**src/rtl/button_events.sv**
```systemverilog
// Turns a debounced push-button level into single-cycle press/release/click/long-press/repeat events.
// `release` and `repeat` are language keywords, so those outputs are named release_pulse and repeat_pulse.
module button_events #(
  parameter int LONG_CYCLES   = 50_000_000,
  parameter int REPEAT_CYCLES = 10_000_000
) (
  input  logic clk,
  input  logic rst,
  input  logic stable,
  output logic press,
  output logic release_pulse,
  output logic click,
  output logic long_press,
  output logic repeat_pulse,
  output logic held
);

  localparam int MAX_CYCLES = (LONG_CYCLES > REPEAT_CYCLES) ? LONG_CYCLES : REPEAT_CYCLES;
  localparam int CNT_W      = $clog2(MAX_CYCLES + 1);
  localparam logic [CNT_W-1:0] LONG_LAST   = CNT_W'(LONG_CYCLES - 1);
  localparam logic [CNT_W-1:0] REPEAT_LAST = CNT_W'(REPEAT_CYCLES - 1);
  localparam logic [CNT_W-1:0] CNT_ONE     = CNT_W'(1);

  typedef enum logic [1:0] {
    IDLE    = 2'd0,
    PRESSED = 2'd1,
    LONG    = 2'd2
  } state_t;

  state_t           state, state_nxt;
  logic [CNT_W-1:0] cnt, cnt_nxt;
  logic             press_nxt, release_nxt, click_nxt, long_nxt, repeat_nxt;

  always_ff @(posedge clk) begin
    if (rst) begin
      state         <= IDLE;
      cnt           <= '0;
      press         <= 1'b0;
      release_pulse <= 1'b0;
      click         <= 1'b0;
      long_press    <= 1'b0;
      repeat_pulse  <= 1'b0;
      held          <= 1'b0;
    end else begin
      state         <= state_nxt;
      cnt           <= cnt_nxt;
      press         <= press_nxt;
      release_pulse <= release_nxt;
      click         <= click_nxt;
      long_press    <= long_nxt;
      repeat_pulse  <= repeat_nxt;
      held          <= (state_nxt != IDLE);
    end
  end

  // cnt is cleared on every state change, so it never passes the larger terminal count.
  always_comb begin
    state_nxt = state;
    cnt_nxt   = '0;
    case (state)
      IDLE: begin
        if (stable) begin
          state_nxt = PRESSED;
          cnt_nxt   = CNT_ONE;
        end
      end
      PRESSED: begin
        if (!stable) begin
          state_nxt = IDLE;
        end else if (cnt == LONG_LAST) begin
          state_nxt = LONG;
        end else begin
          cnt_nxt = cnt + CNT_ONE;
        end
      end
      LONG: begin
        if (!stable) begin
          state_nxt = IDLE;
        end else if (cnt != REPEAT_LAST) begin
          cnt_nxt = cnt + CNT_ONE;
        end
      end
      default: state_nxt = IDLE;
    endcase
  end

  always_comb begin
    press_nxt   = 1'b0;
    release_nxt = 1'b0;
    click_nxt   = 1'b0;
    long_nxt    = 1'b0;
    repeat_nxt  = 1'b0;
    case (state)
      IDLE:    press_nxt = stable;
      PRESSED: begin
        release_nxt = !stable;
        click_nxt   = !stable;
        long_nxt    = stable && (cnt == LONG_LAST);
      end
      LONG: begin
        release_nxt = !stable;
        repeat_nxt  = stable && (cnt == REPEAT_LAST);
      end
      default: ;
    endcase
  end

endmodule

```
**config.mk**
```make
export PLATFORM = asap7
export DESIGN_NAME = button_events
export DESIGN_NICKNAME = d
export VERILOG_FILES = /design/src/rtl/button_events.sv
export SDC_FILE = /design/constraint.sdc
export NUM_CORES = 1
export LEC_CHECK = 0
export BUFFER_PORTS_ARGS = -buffer_cell BUFx2_ASAP7_75t_R
export CAP_MARGIN = 20
export CORE_MARGIN = 1.5
export CORE_UTILIZATION = 60
export CORNER = BC
export CTS_CLUSTER_SIZE = 30
export DETAILED_ROUTE_END_ITERATION = 7
export PLACE_DENSITY = 0.81
export SKIP_LAST_GASP = 1
export SLEW_MARGIN = 20
export SYNTH_ARGS = -nofsm -noshare
export SYNTH_HDL_FRONTEND = slang
export SYNTH_SLANG_ARGS = --single-unit
export TNS_END_PERCENT = 30
```
**constraint.sdc**
```tcl
# times in ps, capacitances in fF
create_clock -name clk -period 520 [get_ports clk]
set_clock_uncertainty 15 [all_clocks]
set_input_delay 26 -clock clk [delete_from_list [all_inputs] [get_ports clk]]
set_output_delay 26 -clock clk [all_outputs]
set_load 2 [all_outputs]
```
==> results.md, run 1 <==
- Status: finished clean
- Post-synth ARST share: 0%
- Syn Area/Cell: 0.135 um^2
- Crit start category: flip-flop
- Post-Layout Cell Count: 219
- CP Max Fanout: 9
- Seq/Total Area, Yosys: 45.2%
- Combinational share of power: 4.4%
- Synth area leader: DFFHQNx1
- WL/cell: 1.46 um
- RR Endpoint: cnt[23]
- Initial drt markers: 70
- Layout area overhead: 10.5%
- Core Box Area: 34.0 um^2
- Number of buffers added on ports: 8
- Vias in the first global route: 1364
- Post-route cell area: 24.2 um^2
- Setup Crit Path Kind: reg2reg
- Starting Density: 64.6%
- Die X: 9.05 um
- Mapped Area: 21.9 um^2
- M2 GRT Util: 11.5%
- First-pass GRT wire length: 567 um
- Hold path depth: 5
- Fin. max-slew vios: 0
- Post-route DRC: 0
- Top cell type's share of synthesized area: 45.2%
- # diodes: 0
- Post-Route WL: 319 um
- Maximum vdd drop: 1850 uV
- CTS H-tree lvls: 2
- Crit path time final: 282 ps
- Max Fclk: 3550 MHz
- Post-CTS Setup Bufs: 0
- Final TNS setup: 0 ps
- Routed length on M3: 166 um
- Commonest cells in the synthesized netlist: DFFHQNx1 (34), AND4x1 (19), INVx1 (19), OR3x1 (14), AND3x1 (11)
- Total vias in the final route: 1404
- Clock latency at the later pin of the worst-skew pair: 37 ps
- R2R cell count: 6
- Arrival @ worst endpoint: 297 ps
- CP endpoint: cnt[23]
- R2R Setup Slk: 238 ps
- # IOs: 9
- Num Clock Sinks: 34
- Placed cells: 205
- Overflow after GRT: 0
- Yosys warnings: 1
- Placed cell areas: 23.1 um^2
- Worst slew margin: 60.5%
- Pre-CTS setup slack: 238 ps
- Sw frac: 22.6%
- Internal: 0.129 mW
- HPWL reported at the end of detailed placement: 231 um
- Overall die area: 81.8 um^2
- M3 GRT Util: 10.9%
- CP Capture Type: flip-flop
- Hold Worst Slack: 10.9 ps
- CTS tree: built
- Largest cells by area after synthesis: DFFHQNx1 (45%), AND4x1 (8.8%), OR3x1 (5.6%)
- Final #Nets: 179
- PostCTS Resize Cnt: 0
- CTS root buffer: BUFx2
- Netlist cell types: 22
- WL M2: 124 um
- Layout cell share with drive strength beyond 1: 26.0%
- Busiest layer in global routing: M2
- Clock Power Share: 35.6%
- First drt pass iteration count: 4
- Switching pwr: 0.0376 mW
- Top-count cell post-synth: DFFHQNx1
- Setup violations, final: 0
- Total count of hold-check failures in the final report: 0
- Die Y-Extent: 9.05 um
- M4 wire len: 21 um
- Final ANT Viol Nets: 0
- Power Dens Cells: 6850 nW/um^2
- Data required, critical path: 535 ps
- Fin util: 71.3%
- Hold-fix buffers, CTS: 6
- Worst r2r src: cnt[0]
- Worst Tran Pin Value: 127 ps
- # rows: 21
- Total power draw: 0.166 mW
- Grt M4 use: 2.48%
- Synth Register Bits: 34
- Vias/cell: 6.41
- Largest net degree at the start of global routing: 33
- MaxCap Viol Count: 0
- Reg clk slew, reported paths: 23 ps
- Seq pwr share: 60.0%
- RSZ-0062 raised after global routing: false
- Clock Path Buffers: 2
- Synth Net Count: 166
- Routability cong.: 0.481
- Final period util: 54.2%
- CP Launch Point: cnt[0]
- Worst min-delay path category: in2reg
- Setup ws final: 238 ps
- CTS buffer count: 5
- P_leak: 14.0 nW
- All-layer global routing usage: 5.40%
- Synth Instances: 163
- Primary FF master, synth: DFFHQNx1
layout make-up:
class	instances	area, um^2
inverter	19	0.831
clock buffer	8	0.714
timing repair buffer	14	1.02
sequential	34	9.91
tap	42	1.22
multi-input combinational	102	10.5
fill	173	9.74
flip-flops by register name, summed over array words and instances (netlist names):
| register | count |
|---|---|
| cnt | 26 |
| state | 2 |
| click | 1 |
| held | 1 |
| long_press | 1 |
| press | 1 |
| release_pulse | 1 |
| repeat_pulse | 1 |
routing by layer:
| layer | up-vias | share of wire [%] |
|---|---|---|
| M7 | - | 0 |
| M3 | 65 | 52 |
| M1 | 592 | - |
| M2 | 733 | 39 |
| M4 | 14 | 6.6 |
| M6 | 0 | 0 |
| M5 | 0 | 2.2 |
worst min-delay path by stage:
| stage | start | to | slack (ps) |
|---|---|---|---|
| global placement | stable | release_pulse | 29 |
| CTS | stable | click | 10 |
| detailed placement | stable | release_pulse | 30 |
| floorplan | stable | release_pulse | 15 |
| finish | stable | click | 11 |
| global route | stable | click | 11 |
critical path, cell delays in order, from the launching register on:
cell and delay, ps:
DFFHQNx1 51, OR4x1 51, OR3x2 40, OR4x1 39
OR3x1 31, XOR2x2 27, AND3x1 17
cell usage in the layout, fill, tap and decap left out, drive strengths merged:
cell,Yosys,layout
OAI21,9,9
OR3,15,15
OR5,4,4
XOR2,6,6
OA211,2,2
DFFHQN,34,34
AO21,1,1
AND3,12,12
AND4,19,19
XNOR2,4,4
INV,19,19
OR2,7,7
NOR2,2,2
OA21,2,2
BUF,8,22
NAND2,10,10
AND2,2,2
OR4,7,7
cells by family (layout without fill, tap and decap cells):
group / Yosys count / in the layout / share of synthesized area (%)
buffers and inverters: 27 / 41 / 6.78
DFF: 34 / 34 / 45.2
AOI/OAI and AO/OA: 14 / 14 / 7.18
xor gates and xnor gates: 10 / 10 / 7.38
and+or+nand+nor: 78 / 78 / 33.5
power by group through the flow:
stage          combinational (mW)  clock (mW)  sequential, mW
2_1_floorplan             0.00616           0           0.103
6_report                  0.00726      0.0592          0.0997
5_1_grt                   0.00762      0.0632          0.0998
4_1_cts                   0.00729      0.0600          0.0997
3_3_place_gp              0.00642           0           0.104
3_5_place_dp              0.00646           0           0.104
No activity file was read; power rests on OpenSTA's default activity.
==> run 2: changes to the inputs <==
- CORE_UTILIZATION: 60 -> 59
- PLACE_DENSITY: 0.81 -> 0.8
- clock period: 520 -> 280 ps (I/O delays scaled with it)
==> run 2 against run 1 <==
  * Via count grew 5.2%
  * Clock power grew 130%
  * Sequential share of layout area shrank 0.96 points
  * Total power grew 100%
  * Worst setup slack lost 210 ps
  * Non-clock buffer count grew 4
  * Highest routed layer unchanged
  * Largest power group unchanged
  * Sequential power grew 86%
  * Register-to-register slack lost 210 ps
  * Final cell count grew 2.7%
  * Critical path type unchanged
==> results.md, run 2 (same netlist as run 1, synthesis figures left out) <==
- Worst Tran Pin Value: 81.4 ps
- CTS tree: built
- Setup Crit Path Kind: reg2reg
- Final period util: 90.9%
- Clock Path Buffers: 2
- Worst slew margin: 74.6%
- Most frequent cells in the layout: DFFHQNx1 (34), BUFx2 (20), INVx1 (19), AND4x1 (19), OR3x1 (14)
- Total power draw: 0.337 mW
- Final ANT Viol Nets: 0
- M4 wire len: 19 um
- Num Clock Sinks: 34
- RSZ-0062 raised after global routing: false
- Crit start category: flip-flop
- Initial drt markers: 34
- MaxCap Viol Count: 0
- Fin util: 69.1%
- Data required, critical path: 296 ps
- Largest regs: cnt (26), state (2)
- First-pass GRT wire length: 603 um
- Hold path depth: 6
- Most common cell after layout, fill and taps aside: DFFHQNx1
- Overflow after GRT: 0
- CTS root buffer: BUFx2
- R2R cell count: 6
- Worst min-delay path category: in2reg
- Reg clk slew, reported paths: 24 ps
- Number of buffers added on ports: 8
- Layout area overhead: 13.2%
- Clock latency at the later pin of the worst-skew pair: 38 ps
- Maximum vdd drop: 4200 uV
- # IOs: 9
- Post-Route WL: 353 um
- Placed cell areas: 23.4 um^2
- Final #Nets: 183
- Routed length on M3: 189 um
- Area of the multi-input gates: 10.5 um^2
- Post-route cell area: 24.8 um^2
- Register area: 9.91 um^2
- HPWL reported at the end of detailed placement: 244 um
- Fin. max-slew vios: 0
- Arrival @ worst endpoint: 270 ps
- Worst path slowest cell: DFFHQNx1
- Largest register FFs: 26
- Setup violations, final: 0
- Core Box Area: 35.9 um^2
- WL M2: 133 um
- Layout cell share with drive strength beyond 1: 27.6%
- Total count of hold-check failures in the final report: 0
- WL/cell: 1.57 um
- Die X: 9.10 um
- Fill cell count: 180
- Die Y-Extent: 9.10 um
- All-layer global routing usage: 5.82%
- Routability cong.: 0.489
- CP cell instances: OR4x1 > OR3x2 > OR4x1 > OR3x1 > XOR2x2 > AND3x1
- # diodes: 0
- Total vias in the final route: 1477
- Power Dens Cells: 13600 nW/um^2
- CTS H-tree lvls: 2
- P_leak: 14.8 nW
- CTS buffer count: 5
- CP Max Fanout: 6
- Final TNS setup: 0 ps
- Biggest register: cnt
- Overall die area: 82.8 um^2
- Most frequent CP cell: OR4x1
- Max Fclk: 3930 MHz
- Vias in the first global route: 1426
- Vias/cell: 6.56
- Post-route DRC: 0
- Starting Density: 61.1%
- Largest net degree at the start of global routing: 33
- CP max stage delay: 49 ps
- # rows: 22
- First drt pass iteration count: 3
- CP Capture Type: flip-flop
- Status: finished clean
- Crit path time final: 254 ps
-- run 2: final cells by class --
cell class	instances	area share (%)
Clock buffer	7	3.35
Clock inverter	1	0.294
Multi-Input combinational cell	102	42.5
Sequential cell	34	39.9
Tap cell	44	5.17
Timing Repair Buffer	18	5.46
Inverter	19	3.35
-- run 2: critical path: cells and delay by family (launching register included) --
kind,cells,cell delay [ps]
flip-flops,1,49
AND/OR/NAND/NOR,5,153
XOR/XNOR,1,27
-- run 2: where the power goes --
part	switching [mW]	internal (mW)	leakage, nW
Combinational	0.00790	0.00635	8.45
Sequential	0.00199	0.183	5.59
Clock	0.0637	0.0741	0.723
-- run 2: per-layer routing --
metal  share of wire, %  vias up  global-route usage, %
M5                  3.1        0                   2.60
M6                    0        0                      0
M3                   54       69                   12.3
M4                  5.4       16                   1.84
M7                    0        -                      0
M2                   38      792                   11.5
M1                    -      600                      -
-- run 2: path summary, 6_finish.rpt --
path / from / end / slack (ps)
setup / recovery: cnt[5] / cnt[23] / 26
hold / removal: stable / click / 11
setup reg to reg: cnt[5] / cnt[23] / 26
hold reg to reg: cnt[3] / cnt[3] / 33
-- run 2: per-stage QoR --
stage | hold WS [ps] | worst slack [ps] | instances
final | 10.9 | 25.6 | 225
after CTS | 7.86 | 28.2 | 225
after global placement | 16.5 | 29.9 | 210
after global routing | 11.4 | 21.7 | 225
after floorplan | 2.60 | 20.8 | 163
after detailed placement | 16.8 | 27.0 | 210
-- run 2: repair_timing --
action                    4_1_cts  5_1_grt
gates resized for setup         0        0
hold buffers                    7        0
setup buffers                   0        0
hold endpoints to repair        2        0
==> run 3: changes to the inputs <==
- CORE_UTILIZATION: 59 -> 52
- GPL_TIMING_DRIVEN: unset -> 0
- PLACE_DENSITY: 0.8 -> 0.73
==> run 3 against run 2 <==
  * Largest cell class unchanged
  * Design area grew 1.4%
  * Final cell count up 3.1%
  * Sequential cell count unchanged
  * Critical path depth up 1
  * Clock power is 12% lower
  * Worst setup slack got worse by 17 ps
  * Total power is 4.2% lower
  * Die area rose by 8.9%
  * Sequential share of layout area is 0.53 points lower
  * Sequential power about the same
  * Register-to-register slack lost 17 ps
  * Via count rose by 2.0%
==> results.md, run 3 (same netlist as run 1, synthesis figures left out) <==
- Post-route DRC: 0
- Worst r2r src: cnt[0]
- RSZ-0062 raised after global routing: false
- Worst slew margin: 87.1%
- CP Max Fanout: 9
- Total vias in the final route: 1507
- Overall die area: 90.2 um^2
- Total count of hold-check failures in the final report: 0
- Worst min-delay path category: in2reg
- CTS root buffer: BUFx2
- Fin. max-slew vios: 0
- Vias/cell: 6.50
- Fill cell count: 191
- Pre-CTS setup slack: 8.81 ps
- Initial drt markers: 26
- Hold path depth: 4
- Final #Nets: 188
- Routability cong.: 0.502
- MaxCap Viol Count: 0
- Hold-fix buffers, CTS: 7
- CP Capture Type: flip-flop
- Worst Tran Pin Value: 41.1 ps
- First-pass GRT wire length: 608 um
- Num Clock Sinks: 34
- CTS buffer count: 5
- First drt pass iteration count: 2
- Data required, critical path: 296 ps
- Status: finished clean
- WL/cell: 1.55 um
- CP cell instances: OR4x1 > BUFx6f > OR3x2 > OR4x1 > OR3x1 > XOR2x2 > AND3x1
- Setup Crit Path Kind: reg2reg
- Post-Route WL: 360 um
- Area of the multi-input gates: 10.5 um^2
- Setup violations, final: 0
- Die Y-Extent: 9.50 um
- CTS H-tree lvls: 2
- Register area: 9.91 um^2
- Post-CTS Setup Bufs: 0
- # IOs: 9
- Kind of cell adding the most delay to the critical path: simple AND/OR/NAND/NOR gates
- Final ANT Viol Nets: 0
- Starting Density: 54.5%
- Power Dens Cells: 12800 nW/um^2
- Largest register FFs: 26
- PostCTS Resize Cnt: 0
- Most frequent CP cell: OR4x1
- Die X: 9.50 um
- Clock latency at the later pin of the worst-skew pair: 38 ps
- Total power draw: 0.323 mW
- Layout cell share with drive strength beyond 1: 29.6%
- Final period util: 96.9%
- Post-route cell area: 25.2 um^2
- Min-Delay Endpoint: press
- Overflow after GRT: 0
- Max Fclk: 3690 MHz
- CP max stage delay: 52 ps
- Layout area overhead: 14.7%
- Number of buffers added on ports: 8
- Maximum vdd drop: 4230 uV
- HPWL reported at the end of detailed placement: 255 um
- Largest net degree at the start of global routing: 11
- Most frequent cells in the layout: DFFHQNx1 (34), BUFx2 (28), INVx1 (19), AND4x1 (19), OR3x1 (14)
- Fin util: 62.5%
- Largest regs: cnt (26), state (2)
- R2R Setup Slk: 9 ps
- Setup ws final: 8.69 ps
- R2R cell count: 7
- CP bufs+invs: 1
- Worst path slowest cell: DFFHQNx1
- RR Endpoint: cnt[23]
- Clock Path Buffers: 2
- Reg clk slew, reported paths: 22 ps
- # diodes: 0
- Core Box Area: 40.2 um^2
- Crit path time final: 271 ps
- All-layer global routing usage: 5.28%
- HP Start: stable
- Placed cell areas: 23.9 um^2
- Final TNS setup: 0 ps
- Biggest register: cnt
- CTS tree: built
- P_leak: 14.9 nW
- Most common cell after layout, fill and taps aside: DFFHQNx1
- # rows: 23
- Crit start category: flip-flop
- Vias in the first global route: 1445
- Arrival @ worst endpoint: 287 ps
run 3: cell types whose count changed in the layout (fill, tap and decap cells not counted):
cell / change
BUFx2: +8
BUFx3: -3
BUFx12: -1
BUFx4f: +1
BUFx6f: +1
INVx3: -1
run 3: power by group:
| group | switching, mW | total, mW | leakage [nW] | internal (mW) |
|---|---|---|---|---|
| logic | 0.00922 | 0.0166 | 8.78 | 0.00738 |
| clock network | 0.0610 | 0.122 | 0.576 | 0.0611 |
| registers | 0.00129 | 0.184 | 5.59 | 0.183 |
| total | 0.0715 | 0.323 | 14.9 | 0.252 |
run 3: worst max-delay path by stage:
stage | startpoint | end | slack, ps | cells past startpoint
detailed placement | cnt[0] | cnt[23] | 9 | 7
floorplan | cnt[0] | cnt[23] | 21 | 7
global placement | cnt[0] | cnt[23] | 11 | 7
global route | cnt[0] | cnt[23] | 4 | 7
CTS | cnt[0] | cnt[23] | 10 | 7
finish | cnt[0] | cnt[23] | 9 | 7
run 3: area by class of cell:
type	instances	area share, %
multi-input cells	102	41.9
flip-flops and latches	34	39.4
well taps	46	5.33
repair buffers	15	4.35
inverters	19	3.30
clock buffers	8	3.13
plain buffers	8	2.61
run 3: layer usage:
| layer | global-route usage [%] | wire (um) |
|---|---|---|
| M4 | 2.10 | 27 |
| M2 | 10.5 | 131 |
| M7 | 0 | 0 |
| M6 | 0 | 0 |
| M3 | 11.1 | 188 |
| M5 | 1.94 | 12 |
run 3: worst min-delay path, stage by stage:
cell	delay, ps
BUFx2	11
BUFx2	13
AND2x2	17
AND3x1	14
run 3: stage by stage:
step	std cells	hold slack [ps]
4_1_cts	232	2.54
3_5_place_dp	217	17.2
3_3_place_gp	217	16.8
5_1_grt	232	4.35
2_1_floorplan	163	2.60
6_report	232	5.26
